File: config.mk
export PLATFORM = asap7
export DESIGN_NAME = balance_db_arbiter_flat
export DESIGN_NICKNAME = d
export VERILOG_FILES = /design/src/rtl/balance_db_arbiter_pkg.sv /design/src/rtl/balance_db_arbiter_if.sv /design/src/rtl/balance_db_arbiter_rr_arbiter.sv /design/src/rtl/balance_db_arbiter.sv /design/src/flat_wrapper.sv
export SDC_FILE = /design/constraint.sdc
export NUM_CORES = 1
export LEC_CHECK = 0
export BUFFER_PORTS_ARGS = -buffer_cell BUFx2_ASAP7_75t_R
export CORE_MARGIN = 2
export CORE_UTILIZATION = 55
export CORNER = WC
export DETAILED_ROUTE_END_ITERATION = 8
export PLACE_DENSITY = 0.81
export SLEW_MARGIN = 10
export SYNTH_ARGS = -nofsm -noshare
export SYNTH_HDL_FRONTEND = slang
export SYNTH_SLANG_ARGS = --single-unit
File: constraint.sdc
# times in ps, capacitances in fF
create_clock -name clk_i -period 1011 [get_ports clk_i]
set_clock_uncertainty 5 [all_clocks]
set_input_delay 151.65 -clock clk_i [delete_from_list [all_inputs] [get_ports clk_i]]
set_output_delay 151.65 -clock clk_i [all_outputs]
set_load 5 [all_outputs]
File: src/rtl/balance_db_arbiter_pkg.sv
// -----------------------------------------------------------------------------
// balance_db_arbiter_pkg
// Shared definitions for the ATM balance-memory arbiter:
//   - default sizing constants (requesters, accounts, index and balance widths)
//   - transaction opcodes as seen on req_op
//   - sequencer FSM state encoding
// -----------------------------------------------------------------------------
package balance_db_arbiter_pkg;

  localparam int NUM_REQ_DEF = 4;
  localparam int NUM_ACC_DEF = 10;
  localparam int IDX_W_DEF   = 4;
  localparam int BAL_W_DEF   = 16;
  localparam int OP_W        = 2;

  typedef enum logic [1:0] {
    OP_READ     = 2'd0,
    OP_WITHDRAW = 2'd1,
    OP_DEPOSIT  = 2'd2,
    OP_TRANSFER = 2'd3
  } op_e;

  typedef enum logic [2:0] {
    ST_IDLE    = 3'd0,
    ST_RD_SRC  = 3'd1,
    ST_CHK_SRC = 3'd2,
    ST_RD_DST  = 3'd3,
    ST_CHK_DST = 3'd4,
    ST_WR_SRC  = 3'd5,
    ST_WR_DST  = 3'd6,
    ST_RESP    = 3'd7
  } state_e;

endpackage : balance_db_arbiter_pkg

File: src/rtl/balance_db_arbiter_if.sv
// -----------------------------------------------------------------------------
// balance_db_arbiter_if
// Bundles the requester handshake (req_*/rsp_*/busy) and the single-port
// balance-memory bus (mem_*) of the arbiter.
//   slave  : the arbiter side (consumes requests, drives responses and memory)
//   master : the environment side (terminals plus balance RAM)
// Signals:
//   req_valid/op/src/dst/amount : per-requester request fields, packed by index
//   req_ready, rsp_valid        : one-hot pulses toward the requesters
//   rsp_error, rsp_balance      : result, qualified by any rsp_valid bit
//   busy                        : a transaction is in flight
//   mem_en/we/addr/wdata/rdata  : balance RAM port, rdata one cycle after a read
// -----------------------------------------------------------------------------
interface balance_db_arbiter_if
  import balance_db_arbiter_pkg::*;
#(
  parameter int NUM_REQ = NUM_REQ_DEF,
  parameter int IDX_W   = IDX_W_DEF,
  parameter int BAL_W   = BAL_W_DEF
);

  logic [NUM_REQ-1:0]       req_valid;
  logic [OP_W*NUM_REQ-1:0]  req_op;
  logic [IDX_W*NUM_REQ-1:0] req_src;
  logic [IDX_W*NUM_REQ-1:0] req_dst;
  logic [BAL_W*NUM_REQ-1:0] req_amount;
  logic [NUM_REQ-1:0]       req_ready;
  logic [NUM_REQ-1:0]       rsp_valid;
  logic                     rsp_error;
  logic [BAL_W-1:0]         rsp_balance;
  logic                     busy;
  logic                     mem_en;
  logic                     mem_we;
  logic [IDX_W-1:0]         mem_addr;
  logic [BAL_W-1:0]         mem_wdata;
  logic [BAL_W-1:0]         mem_rdata;

  modport slave (
    input  req_valid, req_op, req_src, req_dst, req_amount, mem_rdata,
    output req_ready, rsp_valid, rsp_error, rsp_balance, busy,
           mem_en, mem_we, mem_addr, mem_wdata
  );

  modport master (
    output req_valid, req_op, req_src, req_dst, req_amount, mem_rdata,
    input  req_ready, rsp_valid, rsp_error, rsp_balance, busy,
           mem_en, mem_we, mem_addr, mem_wdata
  );

endinterface : balance_db_arbiter_if

File: src/rtl/balance_db_arbiter_rr_arbiter.sv
// -----------------------------------------------------------------------------
// balance_db_arbiter_rr_arbiter
// Combinational round-robin pick: the first asserted request at or after
// ptr_i, searching cyclically, wins.
// Ports:
//   req_i       : request vector
//   ptr_i       : index with highest priority this round
//   en_i        : qualifies the search; no grant when low
//   gnt_o       : one-hot grant
//   gnt_idx_o   : binary index of the grant
//   gnt_valid_o : a grant was made
// -----------------------------------------------------------------------------
module balance_db_arbiter_rr_arbiter #(
  parameter int NUM_REQ = 4,
  parameter int PTR_W   = (NUM_REQ > 1) ? $clog2(NUM_REQ) : 1
) (
  input  logic [NUM_REQ-1:0] req_i,
  input  logic [PTR_W-1:0]   ptr_i,
  input  logic               en_i,
  output logic [NUM_REQ-1:0] gnt_o,
  output logic [PTR_W-1:0]   gnt_idx_o,
  output logic               gnt_valid_o
);

  localparam logic [NUM_REQ-1:0] REQ_LSB = {{(NUM_REQ-1){1'b0}}, 1'b1};

  int   cand_s;
  logic hit_s;

  // Cyclic priority search; once a hit is found later candidates are masked.
  always_comb begin
    cand_s      = 0;
    hit_s       = 1'b0;
    gnt_idx_o   = {PTR_W{1'b0}};
    gnt_valid_o = 1'b0;
    for (int k = 0; k < NUM_REQ; k++) begin
      cand_s      = int'(ptr_i) + k;
      cand_s      = (cand_s >= NUM_REQ) ? (cand_s - NUM_REQ) : cand_s;
      hit_s       = en_i && !gnt_valid_o && req_i[PTR_W'(cand_s)];
      gnt_idx_o   = hit_s ? PTR_W'(cand_s) : gnt_idx_o;
      gnt_valid_o = gnt_valid_o | hit_s;
    end
    gnt_o = gnt_valid_o ? (REQ_LSB << gnt_idx_o) : {NUM_REQ{1'b0}};
  end

endmodule : balance_db_arbiter_rr_arbiter

File: src/rtl/balance_db_arbiter.sv
// -----------------------------------------------------------------------------
// balance_db_arbiter
// Round-robin arbiter and read-check-write sequencer that lets several ATM
// terminals share one single-port balance RAM. A granted request runs to
// completion (READ, WITHDRAW, DEPOSIT or TRANSFER) before the next grant, so
// each transaction is atomic with respect to the other requesters.
// Ports:
//   clk_i  : rising-edge clock
//   rst_ni : asynchronous active-low reset
//   bus    : request/response handshake plus balance RAM port (slave side)
// Output timing: req_ready and rsp_* are registered from the state that
// decides them, so req_ready shows up with RD_SRC and rsp_valid one cycle
// after RESP. Memory strobes are registered from the next state so that they
// line up with the RD_*/WR_* states themselves.
// -----------------------------------------------------------------------------
module balance_db_arbiter
  import balance_db_arbiter_pkg::*;
#(
  parameter int NUM_REQ = NUM_REQ_DEF,
  parameter int NUM_ACC = NUM_ACC_DEF,
  parameter int IDX_W   = IDX_W_DEF,
  parameter int BAL_W   = BAL_W_DEF
) (
  input  logic                clk_i,
  input  logic                rst_ni,
  balance_db_arbiter_if.slave bus
);

  localparam int                 PTR_W     = (NUM_REQ > 1) ? $clog2(NUM_REQ) : 1;
  localparam logic [NUM_REQ-1:0] REQ_LSB   = {{(NUM_REQ-1){1'b0}}, 1'b1};
  localparam logic [IDX_W-1:0]   ACC_LIMIT = IDX_W'(NUM_ACC);
  localparam logic [PTR_W-1:0]   PTR_LAST  = PTR_W'(NUM_REQ - 1);

  // FSM and captured transaction
  state_e             state_q, state_d;
  logic [PTR_W-1:0]   rr_ptr_q, rr_ptr_d;
  logic [PTR_W-1:0]   gnt_q, gnt_d;
  op_e                op_q, op_d;
  logic [IDX_W-1:0]   src_q, src_d;
  logic [IDX_W-1:0]   dst_q, dst_d;
  logic [BAL_W-1:0]   amt_q, amt_d;
  logic [BAL_W-1:0]   bal_s_q, bal_s_d;
  logic [BAL_W-1:0]   bal_d_q, bal_d_d;
  logic [BAL_W-1:0]   new_s_q, new_s_d;
  logic               err_q, err_d;

  // Registered outputs
  logic [NUM_REQ-1:0] req_ready_q, req_ready_d;
  logic [NUM_REQ-1:0] rsp_valid_q, rsp_valid_d;
  logic               rsp_error_q, rsp_error_d;
  logic [BAL_W-1:0]   rsp_balance_q, rsp_balance_d;
  logic               busy_q, busy_d;
  logic               mem_en_q, mem_en_d;
  logic               mem_we_q, mem_we_d;
  logic [IDX_W-1:0]   mem_addr_q, mem_addr_d;
  logic [BAL_W-1:0]   mem_wdata_q, mem_wdata_d;

  // Arbiter and arithmetic
  logic               arb_en_s;
  logic [NUM_REQ-1:0] arb_gnt_s;
  logic [PTR_W-1:0]   arb_idx_s;
  logic               arb_valid_s;
  logic [BAL_W:0]     sum_s;
  logic [BAL_W-1:0]   diff_s;
  logic [BAL_W-1:0]   credit_s;

  // Only arbitrate while idle so a running sequence cannot be interrupted.
  assign arb_en_s = (state_q == ST_IDLE);

  balance_db_arbiter_rr_arbiter #(
    .NUM_REQ (NUM_REQ),
    .PTR_W   (PTR_W)
  ) u_rr_arbiter (
    .req_i       (bus.req_valid),
    .ptr_i       (rr_ptr_q),
    .en_i        (arb_en_s),
    .gnt_o       (arb_gnt_s),
    .gnt_idx_o   (arb_idx_s),
    .gnt_valid_o (arb_valid_s)
  );

  // One extra bit on the sum exposes deposit/credit overflow directly.
  assign sum_s    = {1'b0, bus.mem_rdata} + {1'b0, amt_q};
  assign diff_s   = bus.mem_rdata - amt_q;
  // Cannot wrap: CHK_DST already rejected an overflowing credit.
  assign credit_s = bal_d_q + amt_q;

  // Next-state, datapath capture and output decode.
  always_comb begin
    state_d       = state_q;
    rr_ptr_d      = rr_ptr_q;
    gnt_d         = gnt_q;
    op_d          = op_q;
    src_d         = src_q;
    dst_d         = dst_q;
    amt_d         = amt_q;
    bal_s_d       = bal_s_q;
    bal_d_d       = bal_d_q;
    new_s_d       = new_s_q;
    err_d         = err_q;
    req_ready_d   = {NUM_REQ{1'b0}};
    rsp_valid_d   = {NUM_REQ{1'b0}};
    rsp_error_d   = 1'b0;
    rsp_balance_d = {BAL_W{1'b0}};
    mem_en_d      = 1'b0;
    mem_we_d      = 1'b0;
    mem_addr_d    = {IDX_W{1'b0}};
    mem_wdata_d   = {BAL_W{1'b0}};

    case (state_q)
      ST_IDLE: begin
        if (arb_valid_s) begin
          gnt_d       = arb_idx_s;
          op_d        = op_e'(bus.req_op[int'(arb_idx_s)*OP_W +: OP_W]);
          src_d       = bus.req_src[int'(arb_idx_s)*IDX_W +: IDX_W];
          dst_d       = bus.req_dst[int'(arb_idx_s)*IDX_W +: IDX_W];
          amt_d       = bus.req_amount[int'(arb_idx_s)*BAL_W +: BAL_W];
          // Clear stale results so an invalid-src response reports 0.
          bal_s_d     = {BAL_W{1'b0}};
          bal_d_d     = {BAL_W{1'b0}};
          new_s_d     = {BAL_W{1'b0}};
          err_d       = 1'b0;
          rr_ptr_d    = (arb_idx_s == PTR_LAST) ? {PTR_W{1'b0}} : (arb_idx_s + PTR_W'(1));
          req_ready_d = arb_gnt_s;
          state_d     = ST_RD_SRC;
        end else begin
          state_d = ST_IDLE;
        end
      end

      ST_RD_SRC: begin
        if (src_q >= ACC_LIMIT) begin
          err_d   = 1'b1;
          state_d = ST_RESP;
        end else begin
          state_d = ST_CHK_SRC;
        end
      end

      ST_CHK_SRC: begin
        bal_s_d = bus.mem_rdata;
        case (op_q)
          OP_READ: begin
            new_s_d = bus.mem_rdata;
            state_d = ST_RESP;
          end
          OP_WITHDRAW: begin
            if (amt_q > bus.mem_rdata) begin
              err_d   = 1'b1;
              state_d = ST_RESP;
            end else begin
              new_s_d = diff_s;
              state_d = ST_WR_SRC;
            end
          end
          OP_DEPOSIT: begin
            if (sum_s[BAL_W]) begin
              err_d   = 1'b1;
              state_d = ST_RESP;
            end else begin
              new_s_d = sum_s[BAL_W-1:0];
              state_d = ST_WR_SRC;
            end
          end
          OP_TRANSFER: begin
            if ((dst_q >= ACC_LIMIT) || (dst_q == src_q) || (amt_q > bus.mem_rdata)) begin
              err_d   = 1'b1;
              state_d = ST_RESP;
            end else begin
              new_s_d = diff_s;
              state_d = ST_RD_DST;
            end
          end
          default: begin
            err_d   = 1'b1;
            state_d = ST_RESP;
          end
        endcase
      end

      ST_RD_DST: begin
        state_d = ST_CHK_DST;
      end

      ST_CHK_DST: begin
        bal_d_d = bus.mem_rdata;
        if (sum_s[BAL_W]) begin
          err_d   = 1'b1;
          state_d = ST_RESP;
        end else begin
          state_d = ST_WR_SRC;
        end
      end

      ST_WR_SRC: begin
        state_d = (op_q == OP_TRANSFER) ? ST_WR_DST : ST_RESP;
      end

      ST_WR_DST: begin
        state_d = ST_RESP;
      end

      ST_RESP: begin
        rsp_valid_d   = REQ_LSB << gnt_q;
        rsp_error_d   = err_q;
        rsp_balance_d = err_q ? bal_s_q : new_s_q;
        state_d       = ST_IDLE;
      end

      default: begin
        state_d = ST_IDLE;
      end
    endcase

    // Memory strobes follow the state being entered, so they are valid
    // during that state and read data returns in the following CHK state.
    case (state_d)
      ST_RD_SRC: begin
        mem_en_d   = (src_d < ACC_LIMIT);
        mem_addr_d = src_d;
      end
      ST_RD_DST: begin
        mem_en_d   = 1'b1;
        mem_addr_d = dst_q;
      end
      ST_WR_SRC: begin
        mem_en_d    = 1'b1;
        mem_we_d    = 1'b1;
        mem_addr_d  = src_q;
        mem_wdata_d = new_s_d;
      end
      ST_WR_DST: begin
        mem_en_d    = 1'b1;
        mem_we_d    = 1'b1;
        mem_addr_d  = dst_q;
        mem_wdata_d = credit_s;
      end
      default: begin
        mem_en_d = 1'b0;
        mem_we_d = 1'b0;
      end
    endcase

    busy_d = (state_d != ST_IDLE);
  end

  // FSM state and round-robin pointer.
  always_ff @(posedge clk_i or negedge rst_ni) begin
    if (!rst_ni) begin
      state_q  <= ST_IDLE;
      rr_ptr_q <= {PTR_W{1'b0}};
    end else begin
      state_q  <= state_d;
      rr_ptr_q <= rr_ptr_d;
    end
  end

  // Captured request and intermediate balances.
  always_ff @(posedge clk_i or negedge rst_ni) begin
    if (!rst_ni) begin
      gnt_q   <= {PTR_W{1'b0}};
      op_q    <= OP_READ;
      src_q   <= {IDX_W{1'b0}};
      dst_q   <= {IDX_W{1'b0}};
      amt_q   <= {BAL_W{1'b0}};
      bal_s_q <= {BAL_W{1'b0}};
      bal_d_q <= {BAL_W{1'b0}};
      new_s_q <= {BAL_W{1'b0}};
      err_q   <= 1'b0;
    end else begin
      gnt_q   <= gnt_d;
      op_q    <= op_d;
      src_q   <= src_d;
      dst_q   <= dst_d;
      amt_q   <= amt_d;
      bal_s_q <= bal_s_d;
      bal_d_q <= bal_d_d;
      new_s_q <= new_s_d;
      err_q   <= err_d;
    end
  end

  // Output registers; a mid-transaction reset drops any pending response.
  always_ff @(posedge clk_i or negedge rst_ni) begin
    if (!rst_ni) begin
      req_ready_q   <= {NUM_REQ{1'b0}};
      rsp_valid_q   <= {NUM_REQ{1'b0}};
      rsp_error_q   <= 1'b0;
      rsp_balance_q <= {BAL_W{1'b0}};
      busy_q        <= 1'b0;
      mem_en_q      <= 1'b0;
      mem_we_q      <= 1'b0;
      mem_addr_q    <= {IDX_W{1'b0}};
      mem_wdata_q   <= {BAL_W{1'b0}};
    end else begin
      req_ready_q   <= req_ready_d;
      rsp_valid_q   <= rsp_valid_d;
      rsp_error_q   <= rsp_error_d;
      rsp_balance_q <= rsp_balance_d;
      busy_q        <= busy_d;
      mem_en_q      <= mem_en_d;
      mem_we_q      <= mem_we_d;
      mem_addr_q    <= mem_addr_d;
      mem_wdata_q   <= mem_wdata_d;
    end
  end

  assign bus.req_ready   = req_ready_q;
  assign bus.rsp_valid   = rsp_valid_q;
  assign bus.rsp_error   = rsp_error_q;
  assign bus.rsp_balance = rsp_balance_q;
  assign bus.busy        = busy_q;
  assign bus.mem_en      = mem_en_q;
  assign bus.mem_we      = mem_we_q;
  assign bus.mem_addr    = mem_addr_q;
  assign bus.mem_wdata   = mem_wdata_q;

endmodule : balance_db_arbiter

File: src/flat_wrapper.sv
// flat-port wrapper written by rule: the top's interface ports become plain ports
module balance_db_arbiter_flat import balance_db_arbiter_pkg::*;
#(
  parameter int NUM_REQ = NUM_REQ_DEF,
  parameter int NUM_ACC = NUM_ACC_DEF,
  parameter int IDX_W   = IDX_W_DEF,
  parameter int BAL_W   = BAL_W_DEF
)
  (clk_i, rst_ni, bus_req_valid, bus_req_op, bus_req_src, bus_req_dst, bus_req_amount, bus_mem_rdata, bus_req_ready, bus_rsp_valid, bus_rsp_error, bus_rsp_balance, bus_busy, bus_mem_en, bus_mem_we, bus_mem_addr, bus_mem_wdata);
  balance_db_arbiter_if #(.NUM_REQ(NUM_REQ), .IDX_W(IDX_W), .BAL_W(BAL_W)) bus_i ();
  input  logic clk_i;
  input  logic rst_ni;
  input wire logic [$bits(bus_i.req_valid)-1:0] bus_req_valid;
  input wire logic [$bits(bus_i.req_op)-1:0] bus_req_op;
  input wire logic [$bits(bus_i.req_src)-1:0] bus_req_src;
  input wire logic [$bits(bus_i.req_dst)-1:0] bus_req_dst;
  input wire logic [$bits(bus_i.req_amount)-1:0] bus_req_amount;
  input wire logic [$bits(bus_i.mem_rdata)-1:0] bus_mem_rdata;
  output wire logic [$bits(bus_i.req_ready)-1:0] bus_req_ready;
  output wire logic [$bits(bus_i.rsp_valid)-1:0] bus_rsp_valid;
  output wire logic [$bits(bus_i.rsp_error)-1:0] bus_rsp_error;
  output wire logic [$bits(bus_i.rsp_balance)-1:0] bus_rsp_balance;
  output wire logic [$bits(bus_i.busy)-1:0] bus_busy;
  output wire logic [$bits(bus_i.mem_en)-1:0] bus_mem_en;
  output wire logic [$bits(bus_i.mem_we)-1:0] bus_mem_we;
  output wire logic [$bits(bus_i.mem_addr)-1:0] bus_mem_addr;
  output wire logic [$bits(bus_i.mem_wdata)-1:0] bus_mem_wdata;
  assign bus_i.req_valid = bus_req_valid;
  assign bus_i.req_op = bus_req_op;
  assign bus_i.req_src = bus_req_src;
  assign bus_i.req_dst = bus_req_dst;
  assign bus_i.req_amount = bus_req_amount;
  assign bus_i.mem_rdata = bus_mem_rdata;
  assign bus_req_ready = bus_i.req_ready;
  assign bus_rsp_valid = bus_i.rsp_valid;
  assign bus_rsp_error = bus_i.rsp_error;
  assign bus_rsp_balance = bus_i.rsp_balance;
  assign bus_busy = bus_i.busy;
  assign bus_mem_en = bus_i.mem_en;
  assign bus_mem_we = bus_i.mem_we;
  assign bus_mem_addr = bus_i.mem_addr;
  assign bus_mem_wdata = bus_i.mem_wdata;
  balance_db_arbiter #(.NUM_REQ(NUM_REQ), .NUM_ACC(NUM_ACC), .IDX_W(IDX_W), .BAL_W(BAL_W)) u_core (.clk_i(clk_i), .rst_ni(rst_ni), .bus(bus_i));
endmodule
==> impl_metrics.yaml, run 1 <==
pwr:
  leakage_nw: 1570
  irDropWorstVdd_uv: 2591
  power_frac_seq_pct: 23.3
  p_comb_share_pct: 64.2
  internal_power_uw: 573.8
  p_sw_uw: 436.8
  sw_frac_of_total_pct: 43.15
  pwr-share-clk_pct: 12.5
  powerDensity_mw_per_mm2: 6081
outcome:
  status: "finished clean"
clock_tree:
  clock-sinks: 130
  cts_hold_buf: 0
  clk_path_buf_depth: 2
  cts-root-buf: "BUFx4"
  cts_setup_buffers: 0
  htreeDepth: 4
  post_cts_resized: 0
  clkLatencyLatePin_ps: 127
  path_clk_slew_ps: 24
  cts_tree: "built"
  cts_buffers: 17
worst_setup_path:
  crit_top_cell: "AO21x1"
  crit_chain: "INVx1 > OA211x2 > AO21x1 > OA21x2 > AND2x2 > OAI21x1 > AOI21x1 > AND3x1 > AO21x1 > AO221x1"
  crit_arrival_ps: 925
  path_class: "flip-flop to flip-flop"
  cp-start-kind: "flip-flop"
  crit_slowest_cell: "DFFASRHQNx1"
  required_ps: 1098
  critPathMaxFanout: 23
  worst_setup_path_end_kind: "flip-flop"
  critPathMaxStageDelay_ps: 144
grt:
  grt_pass1_vias: 10090
  grt_max_degree: 59
  grt_pass1_wl_um: 5502
  grt_overflow: 0
  groute.usage.overall_pct: 9.918
place:
  place_congestion: 0.6251
  io_buffers: 173
  placed_cell_area_um2: 160.9
  dp_hpwl_um: 2871
  dp.cells: 1437
sta:
  worst_pin_slew_ps: 219.7
  rsz0062_at_grt: "false"
  fin_crit_ps: 837.7
  tns_ps: 0
  report.final.hold_viol_count: 0
  setup_viol: 0
  hold_slack_ps: 41.45
  drv_slew: 0
  layout_worst_path_cycle_share_pct: 82.86
  relSlewSlack_pct: 31.36
  timing.fmax_ghz: 1.194
detailed_routing:
  wl_per_cell_um: 2.451
  detail_route.iter0.violations: 467
  num_vias: 11540
  ant_nets: 0
  drtPass1Iterations: 5
  drt-total-wl_um: 3600
  viasPerCell: 7.853
  drc: 0
logic_synthesis:
  synth_top_area_share_pct: 32.72
  synth_area_leaders: "DFFASRHQNx1 (33%), BUFx2 (5.9%), AO21x1 (5.9%)"
  synth.distinct_cells: 46
  ys_warn_count: 1
  yosysSeqAreaShare_pct: 32.72
  synthArstFlopShare_pct: 100.0
  ys_seq_elements: 130
  syn_inst: 1158
  synth_most_common_cell: "INVx1"
  netlist_top_cells_count: "INVx1 (157), DFFASRHQNx1 (130), BUFx2 (122)"
  synth_top_flop_cell: "DFFASRHQNx1"
  netlist_area_um2: 150.6
  avgSynthCellArea_um2: 0.1301
  yosys.area.top_type: "DFFASRHQNx1"
job:
  cap_violations: 0
layout:
  nNetsFinal: 1467
  stdcell_count: 1469
  area_growth_pct: 10.49
  post-route-cell-area_um2: 166.4
  drive_above_1_share_pct: 36.69
  antenna_cells: 0
die:
  placementRows: 60
  start_util_pct: 56.45
  io_pins: 174
  dieArea_um2: 422.2
  die_h_um: 20.55
  core_um2: 266.8
  fp.dieW_um: 20.55
worst_hold_path:
  hold_class: "input pin to asynchronous set/reset pin"
[power by group through the flow]
stage,clock network (mW),registers (mW),logic [mW]
after floorplan,0,0.208,0.639
final,0.127,0.236,0.650
after CTS,0.126,0.235,0.644
after detailed placement,0,0.238,0.642
after global placement,0,0.236,0.636
after global routing,0.131,0.239,0.675
[flip-flops by register name (all words and copies together), names as in the netlist]
| register | cells |
|---|---|
| u_core.amt_q | 16 |
| u_core.bal_d_q | 16 |
| u_core.bal_s_q | 16 |
| u_core.bus.busy | 1 |
| u_core.bus.mem_addr | 4 |
| u_core.bus.mem_en | 1 |
| u_core.bus.mem_wdata | 16 |
| u_core.bus.mem_we | 1 |
| u_core.bus.req_ready | 4 |
| u_core.bus.rsp_balance | 16 |
| u_core.bus.rsp_error | 1 |
| u_core.bus.rsp_valid | 4 |
| u_core.dst_q | 4 |
| u_core.err_q | 1 |
| u_core.gnt_q | 2 |
| u_core.new_s_q | 16 |
| u_core.op_q | 2 |
| u_core.rr_ptr_q | 2 |
| u_core.src_q | 4 |
| u_core.state_q | 3 |
[worst max-delay path: cells and delay by family (launching register included)]
family,cells,cell delay [ps]
AO/OA/AOI/OAI,7,405
AND/OR/NAND/NOR,2,166
flip-flops,1,144
buffers and inverters,1,76
[cell type report]
cell class,instances,area [µm²]
clock inverter,9,1.021
fill,1384,100.4
tie,130,5.686
timing repair buffer,184,13.47
inverter,159,6.984
clock buffer,23,4.476
multi-input combinational,714,82.01
sequential,130,49.28
tap,120,3.499
[cell usage in the layout, fill, tap and decap left out, types with 18 or more instances in the layout]
| master | netlist | final |
|---|---|---|
| AO222x2 | 24 | 24 |
| BUFx10 | 0 | 18 |
| AO221x1 | 21 | 21 |
| XOR2x2 | 18 | 18 |
| BUFx2 | 122 | 182 |
| NOR2x1 | 23 | 23 |
| INVx1 | 157 | 157 |
| OR2x2 | 25 | 25 |
| AND3x1 | 73 | 73 |
| AOI21x1 | 25 | 25 |
| OA21x2 | 22 | 22 |
| XNOR2x2 | 39 | 39 |
| MAJx2 | 33 | 33 |
| TIEHIx1 | 1 | 130 |
| AND2x2 | 54 | 54 |
| NAND2x1 | 61 | 61 |
| DFFASRHQNx1 | 130 | 130 |
| OA211x2 | 32 | 32 |
| AO21x1 | 101 | 101 |
| AO32x1 | 55 | 55 |
[through the flow]
step | util [%] | power (mW) | setup slack [ps]
global placement | 60.32 | 0.8718 | 163.1
detailed placement | 60.32 | 0.8794 | 155.7
finish | 62.38 | 1.012 | 173.3
floorplan | - | 0.8471 | 248.6
global route | 62.38 | 1.045 | 154.2
CTS | 62.38 | 1.006 | 185.6
[per-layer routing]
layer	share of wire, %	wire [µm]	track usage, %
M5	3.0	109	2.539
M7	0	0	0
M3	46	1648	18.52
M2	33	1184	22.28
M4	18	657	5.537
M6	0.028	1	0
[path summary, 6_finish.rpt]
path,from,to,slack [ps],cells after the start
setup / recovery,u_core.rr_ptr_q[0],u_core.bus.mem_addr[1],173,10
max in group asynchronous,rst_ni,u_core.bal_s_q[4],765,2
hold / removal,rst_ni,u_core.bus.rsp_balance[11],41,1
setup reg to reg,u_core.rr_ptr_q[0],u_core.bus.mem_addr[1],173,10
min in group clk_i,bus_mem_rdata[0],u_core.bal_d_q[0],73,2
hold reg to reg,u_core.new_s_q[1],u_core.new_s_q[1],84,1
[kinds of logic after synthesis]
group	synth area share, %
XOR/XNOR	6.650
adder cells (fa/ha/maj)	3.552
AND/OR/NAND/NOR	16.28
buffers and inverters	12.81
AO/OA/AOI/OAI	27.96
other	0.02904
flip-flops	32.72
Note: power is estimated with default switching activity, not from simulation.
==> inputs of run 2 (changes only) <==
==> constraint.sdc (replaced) <==
# times in ps, capacitances in fF
create_clock -name clk_i -period 790 [get_ports clk_i]
set_clock_uncertainty 5 [all_clocks]
set_input_delay 118.5 -clock clk_i [delete_from_list [all_inputs] [get_ports clk_i]]
set_output_delay 118.5 -clock clk_i [all_outputs]
set_load 5 [all_outputs]
==> impl_metrics.yaml, run 2 (synthesis gave the netlist of run 1 again) <==
worst_setup_path:
  crit_arrival_ps: 845
  crit_slowest_cell: "DFFASRHQNx1"
  r2r-end: "u_core.bus.mem_wdata[15]"
  cp-start-kind: "flip-flop"
  crit_chain: "NOR2x1 > FAx1 > INVx1 > FAx1 > MAJx2 > AO21x1 > AO31x2 > AOI221x1 > AO221x1 > NAND2x1 > MAJx2 > MAJx2 > XNOR2x2 > OAI22x1"
  ff2ff_path_depth: 14
  path_class: "flip-flop to flip-flop"
  required_ps: 874
  crit_top_cell: "MAJx2"
  worst_setup_path_end_kind: "flip-flop"
  reg2reg_setup_slack_ps: 29
  critPathMaxStageDelay_ps: 117
  critPathMaxFanout: 6
  r2r-start: "u_core.amt_q[0]"
die:
  dieArea_um2: 422.2
  io_pins: 174
  placementRows: 60
  die_h_um: 20.55
  fp.dieW_um: 20.55
  start_util_pct: 56.45
  core_um2: 266.8
clock_tree:
  cts_setup_buffers: 0
  cts-root-buf: "BUFx4"
  post_cts_resized: 0
  clock-sinks: 130
  cts_hold_buf: 0
  clkLatencyLatePin_ps: 126
  clk_path_buf_depth: 2
  path_clk_slew_ps: 25
  cts_tree: "built"
  cts_buffers: 17
  htreeDepth: 4
place:
  dp_hpwl_um: 2906
  place_congestion: 0.6231
  io_buffers: 173
  placed_cell_area_um2: 162.9
grt:
  grt_pass1_wl_um: 5552
  groute.usage.overall_pct: 9.973
  grt_overflow: 0
  grt_max_degree: 68
  grt_pass1_vias: 10240
sta:
  report.final.hold_viol_count: 0
  tns_ps: 0
  fin_crit_ps: 760.6
  worst_pin_slew_ps: 223.7
  timing.fmax_ghz: 1.315
  rsz0062_at_grt: "false"
  drv_slew: 0
  relSlewSlack_pct: 30.08
  setup_viol: 0
  layout_worst_path_cycle_share_pct: 96.27
detailed_routing:
  drtPass1Iterations: 4
  ant_nets: 0
  detail_route.iter0.violations: 520
  wl_per_cell_um: 2.428
  drt-total-wl_um: 3633
  viasPerCell: 7.746
  drc: 0
  num_vias: 11590
pwr:
  powerDensity_mw_per_mm2: 7754
  power_frac_seq_pct: 22.4
  leakage_nw: 1595
  p_sw_uw: 570.3
  internal_power_uw: 733.2
  p_comb_share_pct: 65.9
  irDropWorstVdd_uv: 3592
  sw_frac_of_total_pct: 43.70
  pwr-share-clk_pct: 11.7
layout:
  final_common_cell: "BUFx2"
  drive_above_1_share_pct: 37.94
  post-route-cell-area_um2: 168.3
  area_growth_pct: 11.73
  nFillCells: 1408
  antenna_cells: 0
  nNetsFinal: 1494
  final_cell_mix: "BUFx2 (205), INVx1 (157), DFFASRHQNx1 (130), TIEHIx1 (130), AO21x1 (101)"
worst_hold_path:
  hold_class: "input pin to asynchronous set/reset pin"
job:
  cap_violations: 0
outcome:
  status: "finished clean"
==> run 2: worst max-delay path, delay by kind of cell (launching register included) <==
kind,cells,cell delay (ps)
DFF,1,117
and+or+nand+nor,2,72
AOI/OAI and AO/OA,5,195
buffers and inverters,1,37
adders and majority gates,5,239
xor gates and xnor gates,1,58
==> run 2: per-layer routing <==
| layer | up-vias | wire length [µm] | track usage [%] |
|---|---|---|---|
| M7 | - | 0 | 0 |
| M6 | 0 | 0 | 0 |
| M5 | 0 | 77 | 2.002 |
| M4 | 95 | 707 | 6.061 |
| M3 | 1014 | 1666 | 18.71 |
| M2 | 6221 | 1180 | 22.33 |
| M1 | 4258 | - | - |
==> run 2: layout make-up <==
class                           count  area (µm²)  area share (%)
Timing Repair Buffer              210       15.43           9.166
Inverter                          159       6.984           4.150
Clock buffer                       19       3.645           2.166
Tie cell                          130       5.686           3.379
Sequential cell                   130       49.28           29.28
Tap cell                          120       3.499           2.079
Multi-Input combinational cell    715       82.13           48.80
Clock inverter                     13       1.648          0.9789
==> run 2: how the worst max path moves through the flow <==
| stage | from | end | slack, ps | depth (start not counted) |
|---|---|---|---|---|
| 2_1_floorplan | u_core.amt_q[0] | u_core.bus.mem_wdata[2] | 47 | 15 |
| 3_3_place_gp | bus_mem_rdata[0] | u_core.bus.mem_wdata[15] | 15 | 13 |
| 3_5_place_dp | bus_mem_rdata[0] | u_core.bus.mem_wdata[6] | 7 | 13 |
| 4_1_cts | u_core.amt_q[0] | u_core.bus.mem_wdata[6] | 8 | 13 |
| 5_1_grt | u_core.amt_q[0] | u_core.bus.mem_wdata[6] | 4 | 13 |
| 6_report | u_core.amt_q[0] | u_core.bus.mem_wdata[15] | 29 | 14 |
==> run 2: power groups by stage <==
stage | logic [mW] | registers (mW) | clock network, mW
2_1_floorplan | 0.817 | 0.266 | 0
3_3_place_gp | 0.840 | 0.293 | 0
3_5_place_dp | 0.847 | 0.295 | 0
4_1_cts | 0.850 | 0.292 | 0.152
5_1_grt | 0.894 | 0.296 | 0.158
6_report | 0.861 | 0.292 | 0.152
==> run 2: through the flow <==
stage | hold slack [ps] | total power [mW] | instances | utilization, % | setup WS (ps)
global route | 12.53 | 1.348 | 1496 | 63.08 | 3.540
floorplan | 77.91 | 1.084 | 1287 | - | 46.84
finish | 11.34 | 1.305 | 1496 | 63.08 | 29.44
global placement | 83.66 | 1.133 | 1463 | 61.05 | 15.45
detailed placement | 84.61 | 1.142 | 1463 | 61.05 | 7.492
CTS | 17.70 | 1.294 | 1495 | 63.03 | 8.080
==> inputs of run 3 (changes only) <==
--- a/config.mk
+++ b/config.mk
@@ -7,10 +7,11 @@
 export LEC_CHECK = 0
 export BUFFER_PORTS_ARGS = -buffer_cell BUFx2_ASAP7_75t_R
 export CORE_MARGIN = 2
-export CORE_UTILIZATION = 55
+export CORE_UTILIZATION = 35
 export CORNER = WC
 export DETAILED_ROUTE_END_ITERATION = 8
-export PLACE_DENSITY = 0.81
+export GPL_TIMING_DRIVEN = 0
+export PLACE_DENSITY = 0.57
 export SLEW_MARGIN = 10
 export SYNTH_ARGS = -nofsm -noshare
 export SYNTH_HDL_FRONTEND = slang
==> impl_metrics.yaml, run 3 (synthesis gave the netlist of run 1 again) <==
outcome:
  status: "finished clean"
worst_setup_path:
  critPathMaxFanout: 10
  crit_slowest_cell: "DFFASRHQNx1"
  crit_chain: "INVx1 > AND2x2 > FAx1 > INVx1 > MAJx2 > MAJx2 > AO21x2 > AND3x2 > OAI21x1 > BUFx6f > OA21x2 > OA211x2 > BUFx2 > AO32x1 > BUFx2"
  critPathMaxStageDelay_ps: 100
  path_class: "flip-flop to flip-flop"
  crit_end: "u_core.bus.mem_wdata[7]"
  reg2reg_setup_slack_ps: 26
  ff2ff_path_depth: 15
  r2r-start: "u_core.amt_q[0]"
  required_ps: 879
  r2r-end: "u_core.bus.mem_wdata[7]"
  worst_setup_path_end_kind: "flip-flop"
  crit_arrival_ps: 854
  cp-start-kind: "flip-flop"
  critPathLaunch: "u_core.amt_q[0]"
die:
  placementRows: 76
  die_h_um: 24.75
  core_um2: 424.4
  io_pins: 174
  fp.dieW_um: 24.75
  start_util_pct: 35.49
  dieArea_um2: 612.3
clock_tree:
  clkLatencyLatePin_ps: 128
  path_clk_slew_ps: 23
  htreeDepth: 4
  cts-root-buf: "BUFx4"
  clk_path_buf_depth: 2
  clock-sinks: 130
  cts_tree: "built"
  cts_buffers: 17
layout:
  final_common_cell: "BUFx2"
  final_cell_mix: "BUFx2 (293), INVx1 (156), DFFASRHQNx1 (130), TIEHIx1 (130), AO21x1 (100)"
  post-route-cell-area_um2: 179.8
  antenna_cells: 0
  nFillCells: 2239
  nNetsFinal: 1614
  stdcell_count: 1648
  area_growth_pct: 19.35
  drive_above_1_share_pct: 43.11
detailed_routing:
  viasPerCell: 7.171
  wl_per_cell_um: 2.508
  drc: 0
  num_vias: 11820
  detail_route.iter0.violations: 309
  drt-total-wl_um: 4134
  drtPass1Iterations: 4
  ant_nets: 0
sta:
  report.final.hold_viol_count: 0
  worst_pin_slew_ps: 135.2
  rsz0062_at_grt: "false"
  fin_crit_ps: 764.1
  timing.fmax_ghz: 1.309
  layout_worst_path_cycle_share_pct: 96.72
  fin_ws_ps: 25.90
  drv_slew: 0
  setup_viol: 0
  tns_ps: 0
  relSlewSlack_pct: 57.76
grt:
  grt_use_m2_pct: 18.55
  grt_overflow: 0
  grt_pass1_vias: 10500
  groute.usage.overall_pct: 7.958
  use_m4_pct: 3.978
  grt_max_degree: 48
  grt_pass1_wl_um: 6127
  grt.busiest_layer: "M2"
  grtUsagem3_pct: 14.91
job:
  cap_violations: 0
pwr:
  irDropWorstVdd_uv: 2019
  powerDensity_mw_per_mm2: 7827
  leakage_nw: 1835
place:
  placed_cell_area_um2: 173.5
  dp.cells: 1605
  place_congestion: 0.5898
  dp_hpwl_um: 3436
  io_buffers: 164
  place_ws_ps: -61.47
worst_hold_path:
  hold_class: "input pin to asynchronous set/reset pin"
## run 3: cell types whose count changed in the layout (fill, tap and decap cells not counted), moves of 2 or more
cell          previous run  this run
BUFx2                  205       293
BUFx3                    5        23
BUFx6f                   0        12
BUFx10                  17        20
INVx4                    2         5
BUFx8                    0         2
CKINVDCx5p33             2         0
INVx3                    4         2
INVx5                    3         1
## run 3: cell type report
type	count	area (µm²)	share of cell area (%)
Timing Repair Buffer	177	13.69	7.616
Sequential cell	130	49.28	27.41
Tie cell	130	5.686	3.163
Buffer	154	12.31	6.845
Inverter	159	6.998	3.893
Multi-Input combinational cell	714	82.04	45.64
Tap cell	152	4.432	2.466
Clock buffer	23	4.534	2.522
Clock inverter	9	0.8019	0.4461
## run 3: routing by layer
layer	wire length, µm	vias to the layer above
M7	0	-
M6	0	0
M5	72	0
M4	484	73
M3	1860	661
M2	1717	6586
M1	-	4498
## run 3: per-stage QoR
step | utilization [%] | hold slack, ps | power [mW]
2_1_floorplan | - | 77.91 | 1.084
3_3_place_gp | 40.68 | 85.59 | 1.232
3_5_place_dp | 40.88 | 86.85 | 1.238
4_1_cts | 42.23 | 13.34 | 1.405
5_1_grt | 42.36 | 9.772 | 1.463
6_report | 42.36 | 15.06 | 1.407
## run 3: what timing repair did
| action | CTS | global route |
|---|---|---|
| endpoints found under the setup margin | 20 | 19 |
| setup buffers | 4 | 6 |
| resized for setup | 1 | 3 |
| pin swaps | 3 | 6 |
| hold buffers | 1 | 0 |
| endpoints found under the hold margin | 43 | 0 |
## run 3: how the worst min path moves through the flow
stage / slack (ps) / end / cells after the start
after CTS: 13 / u_core.gnt_q[1] / 2
after detailed placement: 87 / u_core.new_s_q[1] / 1
after global routing: 10 / u_core.bus.rsp_valid[0] / 2
after global placement: 86 / u_core.new_s_q[3] / 1
final: 15 / u_core.bus.rsp_valid[2] / 2
after floorplan: 78 / u_core.new_s_q[3] / 1
## run 3: report_power, final
part	switching, mW	internal, mW	total [mW]
Combinational	0.488	0.485	0.975
Clock	0.0656	0.0976	0.163
Sequential	0.0373	0.231	0.269
## run 3: worst max-delay path, delay by kind of cell (launching register included)
kind	cells	cell delay, ps
compound gates	5	221
buf+inv	5	182
fa+ha+maj	3	136
flops	1	100
simple gates	2	84
